The PDK used here is ASAP7 with modified .lib files: the timing, capacitance and power values were changed, while the .lef, .gds and wire RC files are unchanged. All results below are for the modified .lib, and differ from what the original PDK gives.

<file path="src/rtl/aes_pkg.sv">
// Shared types and constants for the AES round controller.
// The FSM state encoding is defined here so that the controller and any
// future sibling blocks agree on it.
package aes_pkg;

    typedef enum logic [2:0] {
        ST_IDLE    = 3'd0,
        ST_KEY_REQ = 3'd1,
        ST_ARK     = 3'd2,
        ST_SUB     = 3'd3,
        ST_SHIFT   = 3'd4,
        ST_MIX     = 3'd5,
        ST_DONE    = 3'd6,
        ST_ERR     = 3'd7
    } aes_round_state_e;

    localparam int AES128_NUM_ROUNDS = 10;
    localparam int AES256_NUM_ROUNDS = 14;

    // States in which the controller waits on an external handshake.
    function automatic logic is_wait_state(input aes_round_state_e st);
        return (st == ST_KEY_REQ) || (st == ST_SUB) || (st == ST_MIX);
    endfunction

endpackage

</file>
<file path="src/rtl/aes_wait_timer.sv">
// Watchdog counter for the handshake wait states. Clears on state entry,
// counts while enabled, and flags expiry on the LIMIT-th enabled cycle.
module aes_wait_timer #(
    parameter int LIMIT = 256
) (
    input  logic aes_clk,
    input  logic resetn,
    input  logic clear_i,
    input  logic enable_i,
    output logic expire_o
);

    logic [15:0] count_q;

    // The first cycle after entry sees count 0, so the LIMIT-th cycle sees LIMIT-1.
    assign expire_o = enable_i && (count_q == 16'(LIMIT - 1));

    // Cycle counter; clear has priority so a new wait starts from zero.
    always_ff @(posedge aes_clk or negedge resetn) begin
        if (!resetn) begin
            count_q <= '0;
        end else if (clear_i) begin
            count_q <= '0;
        end else if (enable_i) begin
            count_q <= count_q + 16'd1;
        end
    end

endmodule

</file>
<file path="src/rtl/aes_round_ctrl.sv">
// AES block-encryption round sequencer: walks KEY_REQ/ARK/SUB/SHIFT/MIX for
// each round and pulses done_o at the end. Optional watchdog on the wait
// states is enabled with the macro AES_ROUND_CTRL_TIMEOUT_EN.
module aes_round_ctrl
    import aes_pkg::*;
#(
    parameter int NUM_ROUNDS     = AES128_NUM_ROUNDS,
    parameter int TIMEOUT_CYCLES = 256
) (
    input  logic       aes_clk,
    input  logic       resetn,
    input  logic       start_i,
    input  logic       abort_i,
    output logic       busy_o,
    output logic [3:0] round_o,
    output logic       key_req_o,
    output logic [3:0] key_sel_o,
    input  logic       key_vld_i,
    output logic       sub_en_o,
    input  logic       sub_done_i,
    output logic       shift_en_o,
    output logic       mix_en_o,
    input  logic       mix_done_i,
    output logic       ark_en_o,
    output logic       done_o,
    output logic       err_o
);

    localparam logic [3:0] ROUND_LAST = 4'(NUM_ROUNDS);

    // Refuse to elaborate with out-of-range configuration.
    if ((NUM_ROUNDS < 10) || (NUM_ROUNDS > 14) ||
        (TIMEOUT_CYCLES < 2) || (TIMEOUT_CYCLES > 65535)) begin : g_param_check
        $error("aes_round_ctrl: illegal NUM_ROUNDS or TIMEOUT_CYCLES");
    end

    aes_round_state_e state_q, state_d;
    logic [3:0]       round_q, round_d;
    logic             wait_expire;

    logic busy_q, key_req_q, ark_q, sub_q, shift_q, mix_q, done_q;

`ifdef AES_ROUND_CTRL_TIMEOUT_EN
    logic err_q;

    aes_wait_timer #(
        .LIMIT (TIMEOUT_CYCLES)
    ) u_wait_timer (
        .aes_clk  (aes_clk),
        .resetn   (resetn),
        .clear_i  (state_d != state_q),
        .enable_i (is_wait_state(state_q)),
        .expire_o (wait_expire)
    );

    assign err_o = err_q;
`else
    assign wait_expire = 1'b0;
    assign err_o       = 1'b0;
`endif

    // Next-state and round-counter logic; abort overrides everything outside IDLE.
    always_comb begin
        state_d = state_q;
        round_d = round_q;
        case (state_q)
            ST_IDLE: begin
                if (start_i) begin
                    state_d = ST_KEY_REQ;
                    round_d = 4'd0;
                end
            end
            ST_KEY_REQ: begin
                if (key_vld_i)        state_d = ST_ARK;
                else if (wait_expire) state_d = ST_ERR;
            end
            ST_ARK: begin
                if (round_q == ROUND_LAST) begin
                    state_d = ST_DONE;
                end else begin
                    state_d = ST_SUB;
                    round_d = round_q + 4'd1;
                end
            end
            ST_SUB: begin
                if (sub_done_i)       state_d = ST_SHIFT;
                else if (wait_expire) state_d = ST_ERR;
            end
            ST_SHIFT: begin
                // The final round has no MixColumns step.
                state_d = (round_q < ROUND_LAST) ? ST_MIX : ST_KEY_REQ;
            end
            ST_MIX: begin
                if (mix_done_i)       state_d = ST_KEY_REQ;
                else if (wait_expire) state_d = ST_ERR;
            end
            ST_DONE: state_d = ST_IDLE;
            ST_ERR:  state_d = ST_IDLE;
            default: state_d = ST_IDLE;
        endcase
        if (abort_i && (state_q != ST_IDLE)) begin
            state_d = ST_IDLE;
            round_d = 4'd0;
        end
    end

    // State, round and registered outputs decoded from the upcoming state.
    always_ff @(posedge aes_clk or negedge resetn) begin
        if (!resetn) begin
            state_q   <= ST_IDLE;
            round_q   <= 4'd0;
            busy_q    <= 1'b0;
            key_req_q <= 1'b0;
            ark_q     <= 1'b0;
            sub_q     <= 1'b0;
            shift_q   <= 1'b0;
            mix_q     <= 1'b0;
            done_q    <= 1'b0;
`ifdef AES_ROUND_CTRL_TIMEOUT_EN
            err_q     <= 1'b0;
`endif
        end else begin
            state_q   <= state_d;
            round_q   <= round_d;
            busy_q    <= (state_d != ST_IDLE);
            key_req_q <= (state_d == ST_KEY_REQ);
            ark_q     <= (state_d == ST_ARK);
            sub_q     <= (state_d == ST_SUB);
            shift_q   <= (state_d == ST_SHIFT);
            mix_q     <= (state_d == ST_MIX);
            done_q    <= (state_d == ST_DONE);
`ifdef AES_ROUND_CTRL_TIMEOUT_EN
            err_q     <= (state_d == ST_ERR);
`endif
        end
    end

    assign busy_o     = busy_q;
    assign round_o    = round_q;
    assign key_sel_o  = round_q;
    assign key_req_o  = key_req_q;
    assign ark_en_o   = ark_q;
    assign sub_en_o   = sub_q;
    assign shift_en_o = shift_q;
    assign mix_en_o   = mix_q;
    assign done_o     = done_q;

endmodule

</file>
<file path="config.mk">
export PLATFORM = asap7
export DESIGN_NAME = aes_round_ctrl
export DESIGN_NICKNAME = d
export VERILOG_FILES = /design/src/rtl/aes_pkg.sv /design/src/rtl/aes_wait_timer.sv /design/src/rtl/aes_round_ctrl.sv
export SDC_FILE = /design/constraint.sdc
export NUM_CORES = 1
export LEC_CHECK = 0
export BUFFER_PORTS_ARGS = -buffer_cell BUFx2_ASAP7_75t_R
export CORE_AREA = 0.8 0.8 6.5 6.7
export CORNER = TC
export CTS_CLUSTER_DIAMETER = 25
export DETAILED_ROUTE_END_ITERATION = 12
export DIE_AREA = 0 0 7.3 7.5
export GPL_TIMING_DRIVEN = 0
export PLACE_DENSITY = 0.69
export SLEW_MARGIN = 20
export SYNTH_ARGS = -nofsm -noshare
export SYNTH_HDL_FRONTEND = slang
export SYNTH_HIERARCHICAL = 1
export SYNTH_MINIMUM_KEEP_SIZE = 0
export SYNTH_SLANG_ARGS = --single-unit
export TC_NLDM_LIB_FILES = /design/modified/asap7sc7p5t_AO_RVT_TT_nldm_211120.lib /design/modified/asap7sc7p5t_INVBUF_RVT_TT_nldm_220122.lib /design/modified/asap7sc7p5t_OA_RVT_TT_nldm_211120.lib /design/modified/asap7sc7p5t_SIMPLE_RVT_TT_nldm_211120.lib /design/modified/asap7sc7p5t_SEQ_RVT_TT_nldm_220123.lib
export TNS_END_PERCENT = 100
</file>
<file path="constraint.sdc">
# times in ps, capacitances in fF
create_clock -name aes_clk -period 450 [get_ports aes_clk]
set_input_delay 67.5 -clock aes_clk [delete_from_list [all_inputs] [get_ports aes_clk]]
set_output_delay 67.5 -clock aes_clk [all_outputs]
set_load 2 [all_outputs]
</file>
<file path="asap7_excerpts/config.mk">
# Excerpt of asap7/config.mk
# The design's config.mk overrides what is set with ?=.
export DONT_USE_CELLS          = *x1p*_ASAP7* *xp*_ASAP7*
export DONT_USE_CELLS          += SDF* ICG*
export IO_PLACER_H             ?= M4
export IO_PLACER_V             ?= M5
export MIN_ROUTING_LAYER       ?= M2
export MIN_CLK_ROUTING_LAYER   ?= M4
export MAX_ROUTING_LAYER       ?= M7
</file>
<file path="asap7_excerpts/tech.lef">
# Excerpt of asap7/lef/asap7_tech_1x_201209.lef
LAYER M1
  TYPE ROUTING ;
  DIRECTION VERTICAL ;
  PITCH 0.036 ;
  WIDTH 0.018 ;
END M1
LAYER M2
  TYPE ROUTING ;
  DIRECTION HORIZONTAL ;
  WIDTH 0.018 ;
  PITCH 0.045 0.036 ;
END M2
LAYER M3
  TYPE ROUTING ;
  DIRECTION VERTICAL ;
  PITCH 0.036 ;
  WIDTH 0.018 ;
END M3
LAYER M4
  TYPE ROUTING ;
  DIRECTION HORIZONTAL ;
  PITCH 0.048 ;
  WIDTH 0.024 ;
END M4
LAYER M5
  TYPE ROUTING ;
  DIRECTION VERTICAL ;
  PITCH 0.048 ;
  WIDTH 0.024 ;
END M5
LAYER M6
  TYPE ROUTING ;
  DIRECTION HORIZONTAL ;
  PITCH 0.064 ;
  WIDTH 0.032 ;
END M6
LAYER M7
  TYPE ROUTING ;
  DIRECTION VERTICAL ;
  PITCH 0.064 ;
  WIDTH 0.032 ;
  TYPE ROUTING ;
  DIRECTION VERTICAL ;
END M7
# Excerpt of asap7/lef/asap7sc7p5t_28_R_1x_220121a.lef
SITE asap7sc7p5t
  CLASS CORE ;
  SIZE 0.054 BY 0.270 ;
END asap7sc7p5t
</file>
<file path="asap7_excerpts/setRC.tcl">
# Excerpt of asap7/setRC.tcl
# Resistance in kohm and capacitance in fF, per um of wire. Final timing uses extracted values instead.
set_layer_rc -layer M2 -resistance 4.62311E-02 -capacitance 1.84542E-01
set_layer_rc -layer M3 -resistance 3.63251E-02 -capacitance 1.53955E-01
set_layer_rc -layer M4 -resistance 2.03083E-02 -capacitance 1.89434E-01
set_layer_rc -layer M5 -resistance 1.93005E-02 -capacitance 1.71593E-01
set_layer_rc -layer M6 -resistance 1.18619E-02 -capacitance 1.76146E-01
set_layer_rc -layer M7 -resistance 1.25311E-02 -capacitance 1.47030E-01
set_wire_rc -signal -resistance 3.23151E-02 -capacitance 1.73323E-01
set_wire_rc -clock -resistance 5.13971E-02 -capacitance 1.44549E-01
</file>
<file path="asap7_excerpts/modified/cells.lib">
/* modified .lib (not the original values) */
/* Excerpt of the modified library that the flow read. It holds, for a selection of cell families,
   the type with the most instances after synthesis. Some cells of the worst setup path after
   synthesis are included. Delay tables are given for some arcs of that path, cut to the rows and
   columns near its slews and loads. Further tables are examples, with their first few index points
   only. Units and nominal conditions, the same in each file, are given once. Other cells,
   attributes and tables are omitted. */
/* /design/modified/asap7sc7p5t_AO_RVT_TT_nldm_211120.lib (modified) */
library (asap7sc7p5t_AO_RVT_TT_nldm_211120) {
  delay_model : table_lookup;
  capacitive_load_unit (1,ff);
  leakage_power_unit : "1pW";
  time_unit : "1ps";
  voltage_unit : "1V";
  nom_voltage : 0.7;
  lu_table_template (delay_template_7x7_x1) {
    variable_1 : input_net_transition;
    variable_2 : total_output_net_capacitance;
  }
  cell (AO21x1_ASAP7_75t_R) {
    area : 0.08748;
    leakage_power () {
      value : 172.293;
    }
    pin (Y) {
      direction : output;
      function : "(A1 * A2) + (B)";
    }
    pin (A1) {
      direction : input;
      capacitance : 0.511543;
    }
    pin (A2) {
      direction : input;
      capacitance : 0.524418;
    }
    pin (B) {
      direction : input;
      capacitance : 0.525078;
    }
  }
  cell (AO21x2_ASAP7_75t_R) {
    area : 0.10206;
    pin (Y) {
      direction : output;
      function : "(A1 * A2) + (B)";
      timing () {
        related_pin : "A2";
        timing_sense : positive_unate;
        timing_type : combinational;
        cell_rise (delay_template_7x7_x1) {
          index_1 ("20, 40");
          index_2 ("1.44, 2.88");
          values ( \
            "44.0284, 50.6032", \
            "53.5062, 60.0727" \
          );
        }
      }
    }
    pin (A1) {
      direction : input;
      capacitance : 0.511832;
    }
    pin (A2) {
      direction : input;
      capacitance : 0.526056;
    }
    pin (B) {
      direction : input;
      capacitance : 0.52665;
    }
  }
}
/* /design/modified/asap7sc7p5t_INVBUF_RVT_TT_nldm_220122.lib (modified) */
library (asap7sc7p5t_INVBUF_RVT_TT_nldm_211120) {
  lu_table_template (delay_template_7x7_x1) {
    variable_1 : input_net_transition;
    variable_2 : total_output_net_capacitance;
  }
  power_lut_template (power_template_7x7_x1) {
    variable_1 : input_transition_time;
    variable_2 : total_output_net_capacitance;
  }
  cell (BUFx2_ASAP7_75t_R) {
    area : 0.0729;
    leakage_power () {
      value : 301.501;
    }
    pin (Y) {
      direction : output;
      function : "A";
      internal_power () {
        related_pin : "A";
        rise_power (power_template_7x7_x1) {
          index_1 ("5, 10");
          index_2 ("1.44, 2.88");
          values ( \
            "0.0973241, 0.101978", \
            "0.0952829, 0.0995506" \
          );
        }
      }
    }
    pin (A) {
      direction : input;
      capacitance : 0.470166;
    }
  }
  cell (BUFx3_ASAP7_75t_R) {
    area : 0.08748;
    pin (Y) {
      direction : output;
      function : "A";
      timing () {
        related_pin : "A";
        timing_sense : positive_unate;
        timing_type : combinational;
        cell_rise (delay_template_7x7_x1) {
          index_1 ("5, 10, 20");
          index_2 ("1.44, 2.88");
          values ( \
            "25.9177, 29.9857", \
            "28.9125, 32.9602", \
            "34.4748, 38.4823" \
          );
        }
      }
    }
    pin (A) {
      direction : input;
      capacitance : 0.554039;
    }
  }
  cell (INVx1_ASAP7_75t_R) {
    area : 0.04374;
    leakage_power () {
      value : 57.8094;
    }
    pin (Y) {
      direction : output;
      function : "!A";
      internal_power () {
        related_pin : "A";
        rise_power (power_template_7x7_x1) {
          index_1 ("5, 10, 20");
          index_2 ("0.72, 1.44, 2.88");
          values ( \
            "0.115497, 0.118519, 0.120561", \
            "0.110425, 0.113276, 0.114149", \
            "0.108647, 0.110449, 0.114031" \
          );
        }
      }
    }
    pin (A) {
      direction : input;
      capacitance : 0.421551;
    }
  }
  cell (INVx2_ASAP7_75t_R) {
    area : 0.05832;
    pin (Y) {
      direction : output;
      function : "!A";
      timing () {
        related_pin : "A";
        timing_sense : negative_unate;
        timing_type : combinational;
        cell_rise (delay_template_7x7_x1) {
          index_1 ("40, 80");
          index_2 ("1.44, 2.88, 5.76");
          values ( \
            "18.8835, 25.506, 35.3202", \
            "25.4316, 34.5981, 48.3874" \
          );
        }
      }
    }
    pin (A) {
      direction : input;
      capacitance : 0.811111;
    }
  }
}
/* /design/modified/asap7sc7p5t_OA_RVT_TT_nldm_211120.lib (modified) */
library (asap7sc7p5t_OA_RVT_TT_nldm_211120) {
  lu_table_template (delay_template_7x7_x1) {
    variable_1 : input_net_transition;
    variable_2 : total_output_net_capacitance;
  }
  cell (OA21x2_ASAP7_75t_R) {
    area : 0.10206;
    leakage_power () {
      value : 291.628;
    }
    pin (Y) {
      direction : output;
      function : "(A1 * B) + (A2 * B)";
      timing () {
        related_pin : "A2";
        timing_sense : positive_unate;
        timing_type : combinational;
        cell_rise (delay_template_7x7_x1) {
          index_1 ("20, 40, 80");
          index_2 ("1.44, 2.88");
          values ( \
            "32.6059, 37.4256", \
            "39.5953, 44.4809", \
            "48.7785, 53.7013" \
          );
        }
      }
    }
    pin (A1) {
      direction : input;
      capacitance : 0.521403;
    }
    pin (A2) {
      direction : input;
      capacitance : 0.549798;
    }
    pin (B) {
      direction : input;
      capacitance : 0.538295;
    }
  }
}
/* /design/modified/asap7sc7p5t_SIMPLE_RVT_TT_nldm_211120.lib (modified) */
library (asap7sc7p5t_SIMPLE_RVT_TT_nldm_211120) {
  lu_table_template (delay_template_7x7_x1) {
    variable_1 : input_net_transition;
    variable_2 : total_output_net_capacitance;
  }
  cell (AND3x1_ASAP7_75t_R) {
    area : 0.08748;
    leakage_power () {
      value : 118.897;
    }
    pin (Y) {
      direction : output;
      function : "(A * B * C)";
      timing () {
        related_pin : "B";
        timing_sense : positive_unate;
        timing_type : combinational;
        cell_rise (delay_template_7x7_x1) {
          index_1 ("10, 20, 40");
          index_2 ("0.72, 1.44");
          values ( \
            "38.5602, 44.5427", \
            "42.179, 48.1274", \
            "48.4093, 54.5614" \
          );
        }
      }
    }
    pin (A) {
      direction : input;
      capacitance : 0.389238;
    }
    pin (B) {
      direction : input;
      capacitance : 0.36499;
    }
    pin (C) {
      direction : input;
      capacitance : 0.364511;
    }
  }
  cell (AND3x4_ASAP7_75t_R) {
    area : 0.20412;
    pin (Y) {
      direction : output;
      function : "(A * B * C)";
      timing () {
        related_pin : "B";
        timing_sense : positive_unate;
        timing_type : combinational;
        cell_rise (delay_template_7x7_x1) {
          index_1 ("20, 40");
          index_2 ("2.88, 5.76, 11.52");
          values ( \
            "49.7194, 56.4602, 67.6888", \
            "56.783, 63.5491, 74.9381" \
          );
        }
      }
    }
    pin (A) {
      direction : input;
      capacitance : 0.656641;
    }
    pin (B) {
      direction : input;
      capacitance : 0.628876;
    }
    pin (C) {
      direction : input;
      capacitance : 0.649962;
    }
  }
  cell (NAND2x1_ASAP7_75t_R) {
    area : 0.08748;
    leakage_power () {
      value : 135.029;
    }
    pin (Y) {
      direction : output;
      function : "(!A) + (!B)";
      timing () {
        related_pin : "A";
        timing_sense : negative_unate;
        timing_type : combinational;
        cell_rise (delay_template_7x7_x1) {
          index_1 ("5, 10, 20");
          index_2 ("0.72, 1.44, 2.88");
          values ( \
            "15.877, 20.4122, 29.2579", \
            "18.5015, 23.1856, 32.0018", \
            "24.0986, 28.6944, 37.6198" \
          );
        }
      }
    }
    pin (A) {
      direction : input;
      capacitance : 0.683226;
    }
    pin (B) {
      direction : input;
      capacitance : 0.683328;
    }
  }
  cell (NOR2x1_ASAP7_75t_R) {
    area : 0.08748;
    leakage_power () {
      value : 147.713;
    }
    pin (Y) {
      direction : output;
      function : "(!A * !B)";
      timing () {
        related_pin : "A";
        timing_sense : negative_unate;
        timing_type : combinational;
        cell_rise (delay_template_7x7_x1) {
          index_1 ("5, 10");
          index_2 ("0.72, 1.44, 2.88");
          values ( \
            "11.0154, 14.3454, 20.9054", \
            "12.8, 16.1562, 22.7504" \
          );
        }
      }
    }
    pin (A) {
      direction : input;
      capacitance : 1.01137;
    }
    pin (B) {
      direction : input;
      capacitance : 1.02735;
    }
  }
  cell (OR2x2_ASAP7_75t_R) {
    area : 0.08748;
    leakage_power () {
      value : 163.703;
    }
    pin (Y) {
      direction : output;
      function : "(A) + (B)";
      timing () {
        related_pin : "A";
        timing_sense : positive_unate;
        timing_type : combinational;
        cell_rise (delay_template_7x7_x1) {
          index_1 ("5, 10, 20");
          index_2 ("1.44, 2.88");
          values ( \
            "19.9984, 23.645", \
            "21.9053, 25.569", \
            "25.545, 29.1615" \
          );
        }
      }
    }
    pin (A) {
      direction : input;
      capacitance : 0.354702;
    }
    pin (B) {
      direction : input;
      capacitance : 0.364535;
    }
  }
  cell (TIEHIx1_ASAP7_75t_R) {
    area : 0.04374;
    leakage_power () {
      value : 0.99959;
    }
    pin (H) {
      direction : output;
      function : "1";
    }
  }
  cell (XNOR2x2_ASAP7_75t_R) {
    area : 0.16038;
    leakage_power () {
      value : 245.998;
    }
    pin (Y) {
      direction : output;
      function : "(A * B) + (!A * !B)";
      timing () {
        related_pin : "A";
        timing_sense : positive_unate;
        timing_type : combinational;
        when : "B";
        cell_rise (delay_template_7x7_x1) {
          index_1 ("5, 10, 20");
          index_2 ("1.44, 2.88, 5.76");
          values ( \
            "27.4832, 32.1214, 40.0867", \
            "28.9323, 33.5699, 41.5367", \
            "31.7538, 36.376, 44.3132" \
          );
        }
      }
    }
    pin (A) {
      direction : input;
      capacitance : 0.855936;
    }
    pin (B) {
      direction : input;
      capacitance : 0.827506;
    }
  }
}
/* /design/modified/asap7sc7p5t_SEQ_RVT_TT_nldm_220123.lib (modified) */
library (asap7sc7p5t_SEQ_RVT_TT_nldm_220123) {
  lu_table_template (delay_template_7x7) {
    variable_1 : input_net_transition;
    variable_2 : total_output_net_capacitance;
  }
  power_lut_template (passive_power_template_7x1) {
    variable_1 : input_transition_time;
  }
  cell (DFFASRHQNx1_ASAP7_75t_R) {
    area : 0.37908;
    leakage_power () {
      value : 415.519;
    }
    pin (QN) {
      direction : output;
      function : "IQN";
      timing () {
        related_pin : "CLK";
        timing_sense : non_unate;
        timing_type : rising_edge;
        cell_fall (delay_template_7x7) {
          index_1 ("5, 10");
          index_2 ("2.88, 5.76, 11.52");
          values ( \
            "77.9707, 93.5485, 118.622", \
            "79.9767, 95.5544, 120.633" \
          );
        }
      }
    }
    pin (CLK) {
      direction : input;
      capacitance : 0.36569;
      internal_power () {
        when : "(!D * !RESETN * !SETN * !QN)";
        rise_power (passive_power_template_7x1) {
          index_1 ("5, 10, 20");
          values ( \
            "0.18424, 0.182235, 0.178867" \
          );
        }
      }
    }
    pin (D) {
      direction : input;
      capacitance : 0.443726;
    }
    pin (RESETN) {
      direction : input;
      capacitance : 0.584434;
    }
    pin (SETN) {
      direction : input;
      capacitance : 0.852766;
    }
    ff (IQN,IQNN) {
      clear : "!SETN";
      clocked_on : "CLK";
      next_state : "!D";
      preset : "!RESETN";
    }
  }
}
</file>
The following results are with the modified .lib, not the original.
After elaboration in Yosys (flattened, before gate mapping)
Index checks and enable logic that the tools add are counted.
Widths: inputs -> output; s select.

cells by class
  $add $sub $neg = 1
  magnitude comparators = 1
  eq/ne operators = 16
  muxes and demuxes = 12
  reductions and logical operators = 7

operator list
  cell                 count
  $eq 3x3->1 const B   7
  $mux 3               7
  $pmux 3 s7           1
  $eq 3x2->1 const B   4
  $mux 4               3
  $reduce_bool 3->1    3
  $pmux 4 s2           1
  $eq 3x1->1 const B   2
  $ne 3x3->1 const B   2
  $add 4x1->4 const B  1
  $eq 4x4->1 const B   1
  $lt 4x4->1 const B   1
  $logic_not 3->1      1
  $reduce_and 3->1     1
  $reduce_or 2->1      1
  $logic_and 1x1->1    1

storage, ports and cells
  register bits = 14
  input port bits = 7
  output and inout port bits = 16

Longest topological paths before layout
  depth after elaboration = 5
  mapped depth = 8
  gate-level depth less buffers = 6

Worst setup path after synthesis
OpenSTA, ideal clock, no wires.

  path type = register -> register
  start point = reg state_q[1]
  end point = reg key_req_q, in the netlist key_req_o
  setup time = 22.8 ps
  arrival = 335.9 ps
  required time = 427.2 ps
  path slack = 91.3 ps
  cell stages (with the launch flop) = 8
  buffers on the path = 2
  period minus slack after synthesis = 358.7 ps
  cell sequence = DFFASRHQNx1 INVx2 AND3x4 AO21x2 OA21x2 BUFx6f AND3x1 BUFx3

between the ends
  cells in the longest elaborated chain, start to end = 5
  elaborated cells on any way between the ends = 18

ends and longest elaborated chain
  element                    RTL line               RTL
  start: declaration         aes_round_ctrl.sv:37   aes_round_state_e state_q, state_d;
  start signal: assignment   aes_round_ctrl.sv:123  state_q <= state_d;
  $eq 3x3->1                 aes_round_ctrl.sv:66   case (state_q)
  $reduce_or 2->1 (no line)  --
  $pmux 3 s7                 aes_round_ctrl.sv:66
  $mux 3 *                   aes_round_ctrl.sv:101  if (abort_i && (state_q != ST_IDLE)) begin
  named net state_d[0]       aes_round_ctrl.sv:37
  $eq 3x1->1 *               aes_round_ctrl.sv:126  key_req_q <= (state_d == ST_KEY_REQ);
  end signal: assignment     aes_round_ctrl.sv:126
  end: declaration           aes_round_ctrl.sv:41   logic busy_q, key_req_q, ark_q, sub_q, shift_q, mix_q, done_q;

Mark *: on every way through the listed nets, which the timed path passes. The rest lies on a longest branch.
A chain may end at the register's enable or synchronous reset.

Final worst setup path
Same ends and word-level chain as after synthesis.

Use of the excerpt's cells after synthesis
instances and area
  cell              count  total area (um^2)
  DFFASRHQNx1       14     5.307
  INVx1             14     0.612
  BUFx2             7      0.510
  AND3x1            5      0.437
  NAND2x1           5      0.437
  NOR2x1            5      0.437
  OA21x2            4      0.408
  AO21x1            4      0.350
  XNOR2x2           3      0.481
  AO21x2            2      0.204
  BUFx3             2      0.175
  OR2x2             2      0.175
  INVx2             2      0.117
  AND3x4            1      0.204
  TIEHIx1           1      0.044
  other types (12)  20     2.274
  total             91     12.174

Cell delays on the worst setup path before layout
OpenSTA, ideal clock, no wires.

launch
  path type = register -> register
  clock arrival at the launching flip-flop = 0.0 ps

arcs
  cell         timing arc  transitions   input slew (ps)  load (fF)  arc delay (ps)
  DFFASRHQNx1  CLK to QN   rise to fall  0.0              4.55       85.0
  INVx2        A to Y      fall to rise  56.5             1.30       20.9
  AND3x4       B to Y      rise to rise  23.8             2.10       49.2
  AO21x2       A2 to Y     rise to rise  21.0             2.13       47.6
  OA21x2       A2 to Y     rise to rise  26.7             1.06       33.7
  BUFx6f       A to Y      rise to rise  14.1             2.43       29.4
  AND3x1       B to Y      rise to rise  13.7             0.55       38.5
  BUFx3        A to Y      rise to rise  19.9             0.44       31.7

end of the path
  arrival = 335.9 ps
  required time = 427.2 ps
  path slack = 91.3 ps

The following results are with the modified .lib, not the original.
==> metrics <==
Max Cap Viol 0; gr usage total 4.83%; worst setup margin between 70 and 80 ps; Switching Fraction about 47%; critical path peak fanout 9; min Tclk post-route 379 ps; vias in the first global route between 800 and 900; power share of the clock group about an eighth; Detailed Routing Iterations Pass 1 2; TNS Setup 0 ps; register share of total power between 20% and 30%; Power per Cell Area between 9000 and 10000 nW/um2; RSZ-0062 raised after global routing false; post-synthesis cell count 91; largest net degree at the start of global routing 15; crit end category flop; Post-CTS Setup Repair Bufs 0; Sw Pwr 67.7 uW; P&R area growth vs syn 31.1%; final cycle utilization of the critical path between 80% and 90%; IO buf count 21; peak supply drop approximately 4.3 mV; synth top area cells DFFASRHQNx1 (44%), INVx1 (5.0%), BUFx2 (4.2%); #FFs+latches synth 14; post-DR wirelength/cell approximately 1.1 um; post-DP HPWL approximately 160 um; share of cells above drive strength 1 between 40% and 50%; Longest Clk Path Bufs 2; CTS buffer count 3; Slew @ Worst Pin approximately 88 ps; max-slew violations 0; post-place setup slack approximately 76 ps; Comb pwr share 61.8%; Yosys top cell by area DFFASRHQNx1; Synth Cell Area between 10 and 15 um2; CTS tree built; Mean Syn Cell Area 0.134 um2; Clock Skew around 4.7 ps; Yosys warnings 32; Top Ports 23; share of the synthesized area in the top cell type around 44%; grt ovf 0; Achievable Freq approximately 2600 MHz; Final Setup Violations 0; Die X between 7 and 8 um; Slew headroom approximately 72%; initial core utilization 37.9%; nature of the critical path startpoint flop; routed vias/inst 4.83; H-tree levels 1; CTS Hold Bufs 1; Clock Latency Late Sink 72 ps; gpl congestion between 0.4 and 0.5; via count between 800 and 900; Antenna Cells 0; Filler cells just under 200; Core Util, Final 49.7%; Worst Setup Path Type reg2reg; post-CTS sizing 0; DRT iter0 DRCs 14; WL final ~200 um; Reg clk slew, reported paths ~39 ps; Pint roughly 77 uW; DRC 0; Sink Count 14; first-pass GRT wire length ~330 um; Worst EP required a little over 500 ps; Netlist cell types 27; total core area 32.1 um2; commonest non-fill, non-tap cells in the layout BUFx2 (32), INVx1 (14), DFFASRHQNx1 (14), TIEHIx1 (14); die area about 55 um2; row cnt 21; Antenna Violating Nets Remaining 0; CP arrival roughly 440 ps; clk root buf BUFx2; commonest non-fill, non-tap cell in the layout BUFx2; status complete, no violations; DP Area approximately 15 um2; fin nets ~140; Final Cell Area 16.0 um2; Seq/Total Area, Yosys 43.6%; hold crit path type in2async; die height 7.50 um; final hold violations 0; leak pwr around 0.02 uW
-- stage by stage --
step                      std cells  power [uW]  hold WS, ps
after floorplan                 104         113         43.0
final                           172         145         29.5
after global routing            172         154         29.2
after global placement          167         126         85.9
after CTS                       172         146         27.8
after detailed placement        167         127         87.6
-- flip-flops by register name (all words and copies together), names as in the netlist --
signal and count:
busy_o 1, sub_en_o 1, key_req_o 1, state_q 3, shift_en_o 1, mix_en_o 1
ark_en_o 1, done_o 1, key_sel_o 4
-- kinds of logic (layout without fill, tap and decap cells) --
kind of cell	Yosys count	in the layout	share of synthesized area, %
AND/OR/NAND/NOR	32	32	26.8
buffers and inverters	28	54	14.6
flip-flops	14	14	43.6
AO/OA/AOI/OAI	12	12	10.3
XOR/XNOR	3	3	3.95
other	2	15	0.719
-- power by group through the flow --
stage	clock [uW]	sequential, uW	combinational, uW
2_1_floorplan	0	36.5	76.5
3_3_place_gp	0	37.4	89.0
3_5_place_dp	0	37.6	89.7
4_1_cts	19.1	36.9	90.3
5_1_grt	20.1	37.7	96.1
6_report	18.4	36.8	89.4
-- per-layer routing --
layer / vias to the layer above / track usage [%] / wire (um) / part of all wire [%]
M2: 438 / 8.47 / 60 / 31
M4: 15 / 2.15 / 19 / 9.7
M3: 39 / 10.6 / 105 / 54
M6: 0 / 0 / 0 / 0
M1: 339 / - / - / -
M5: 0 / 2.23 / 9 / 4.6
M7: - / 0 / 0 / 0
-- area by class of cell --
class	count	area (um2)	area share, %
Tie cell	15	0.656	4.11
Clock buffer	4	0.394	2.47
Tap cell	42	1.22	7.67
Inverter	17	0.802	5.02
Buffer	11	0.977	6.12
Multi-Input combinational cell	47	5.00	31.3
Timing Repair Buffer	22	1.60	10.0
Sequential cell	14	5.31	33.2
-- Yosys cell counts, drive strengths merged --
library cell,instances
INV,17
DFFASRHQN,14
BUF,11
AND3,6
AO21,6
NOR2,6
NAND2,5
AND2,4
OA21,4
NOR3,3
XNOR2,3
AND4,2
OR2,2
OR3,2
AND5,1
AOI211,1
OA211,1
OR4,1
TIEHI,1
TIELO,1
-- critical path: stages, from the launching register on --
cell and delay, ps:
DFFASRHQNx1 104, INVx2 24, AND3x4 51, AO21x2 50, OA21x2 35, BUFx6f 30, AND3x1 39, BUFx3 32
-- path summary, 6_finish.rpt --
path                              start            to  slack (ps)  cells past startpoint
min in group aes_clk            abort_i  key_sel_o[1]          44                      3
max in group asynchronous        resetn  key_sel_o[3]         393                      2
setup / recovery             state_q[1]     key_req_o          71                      7
hold / removal                   resetn     key_req_o          30                      2
hold reg to reg            key_sel_o[1]  key_sel_o[1]         116                      2
setup reg to reg             state_q[1]     key_req_o          71                      7
No activity file was read; power rests on OpenSTA's default activity.
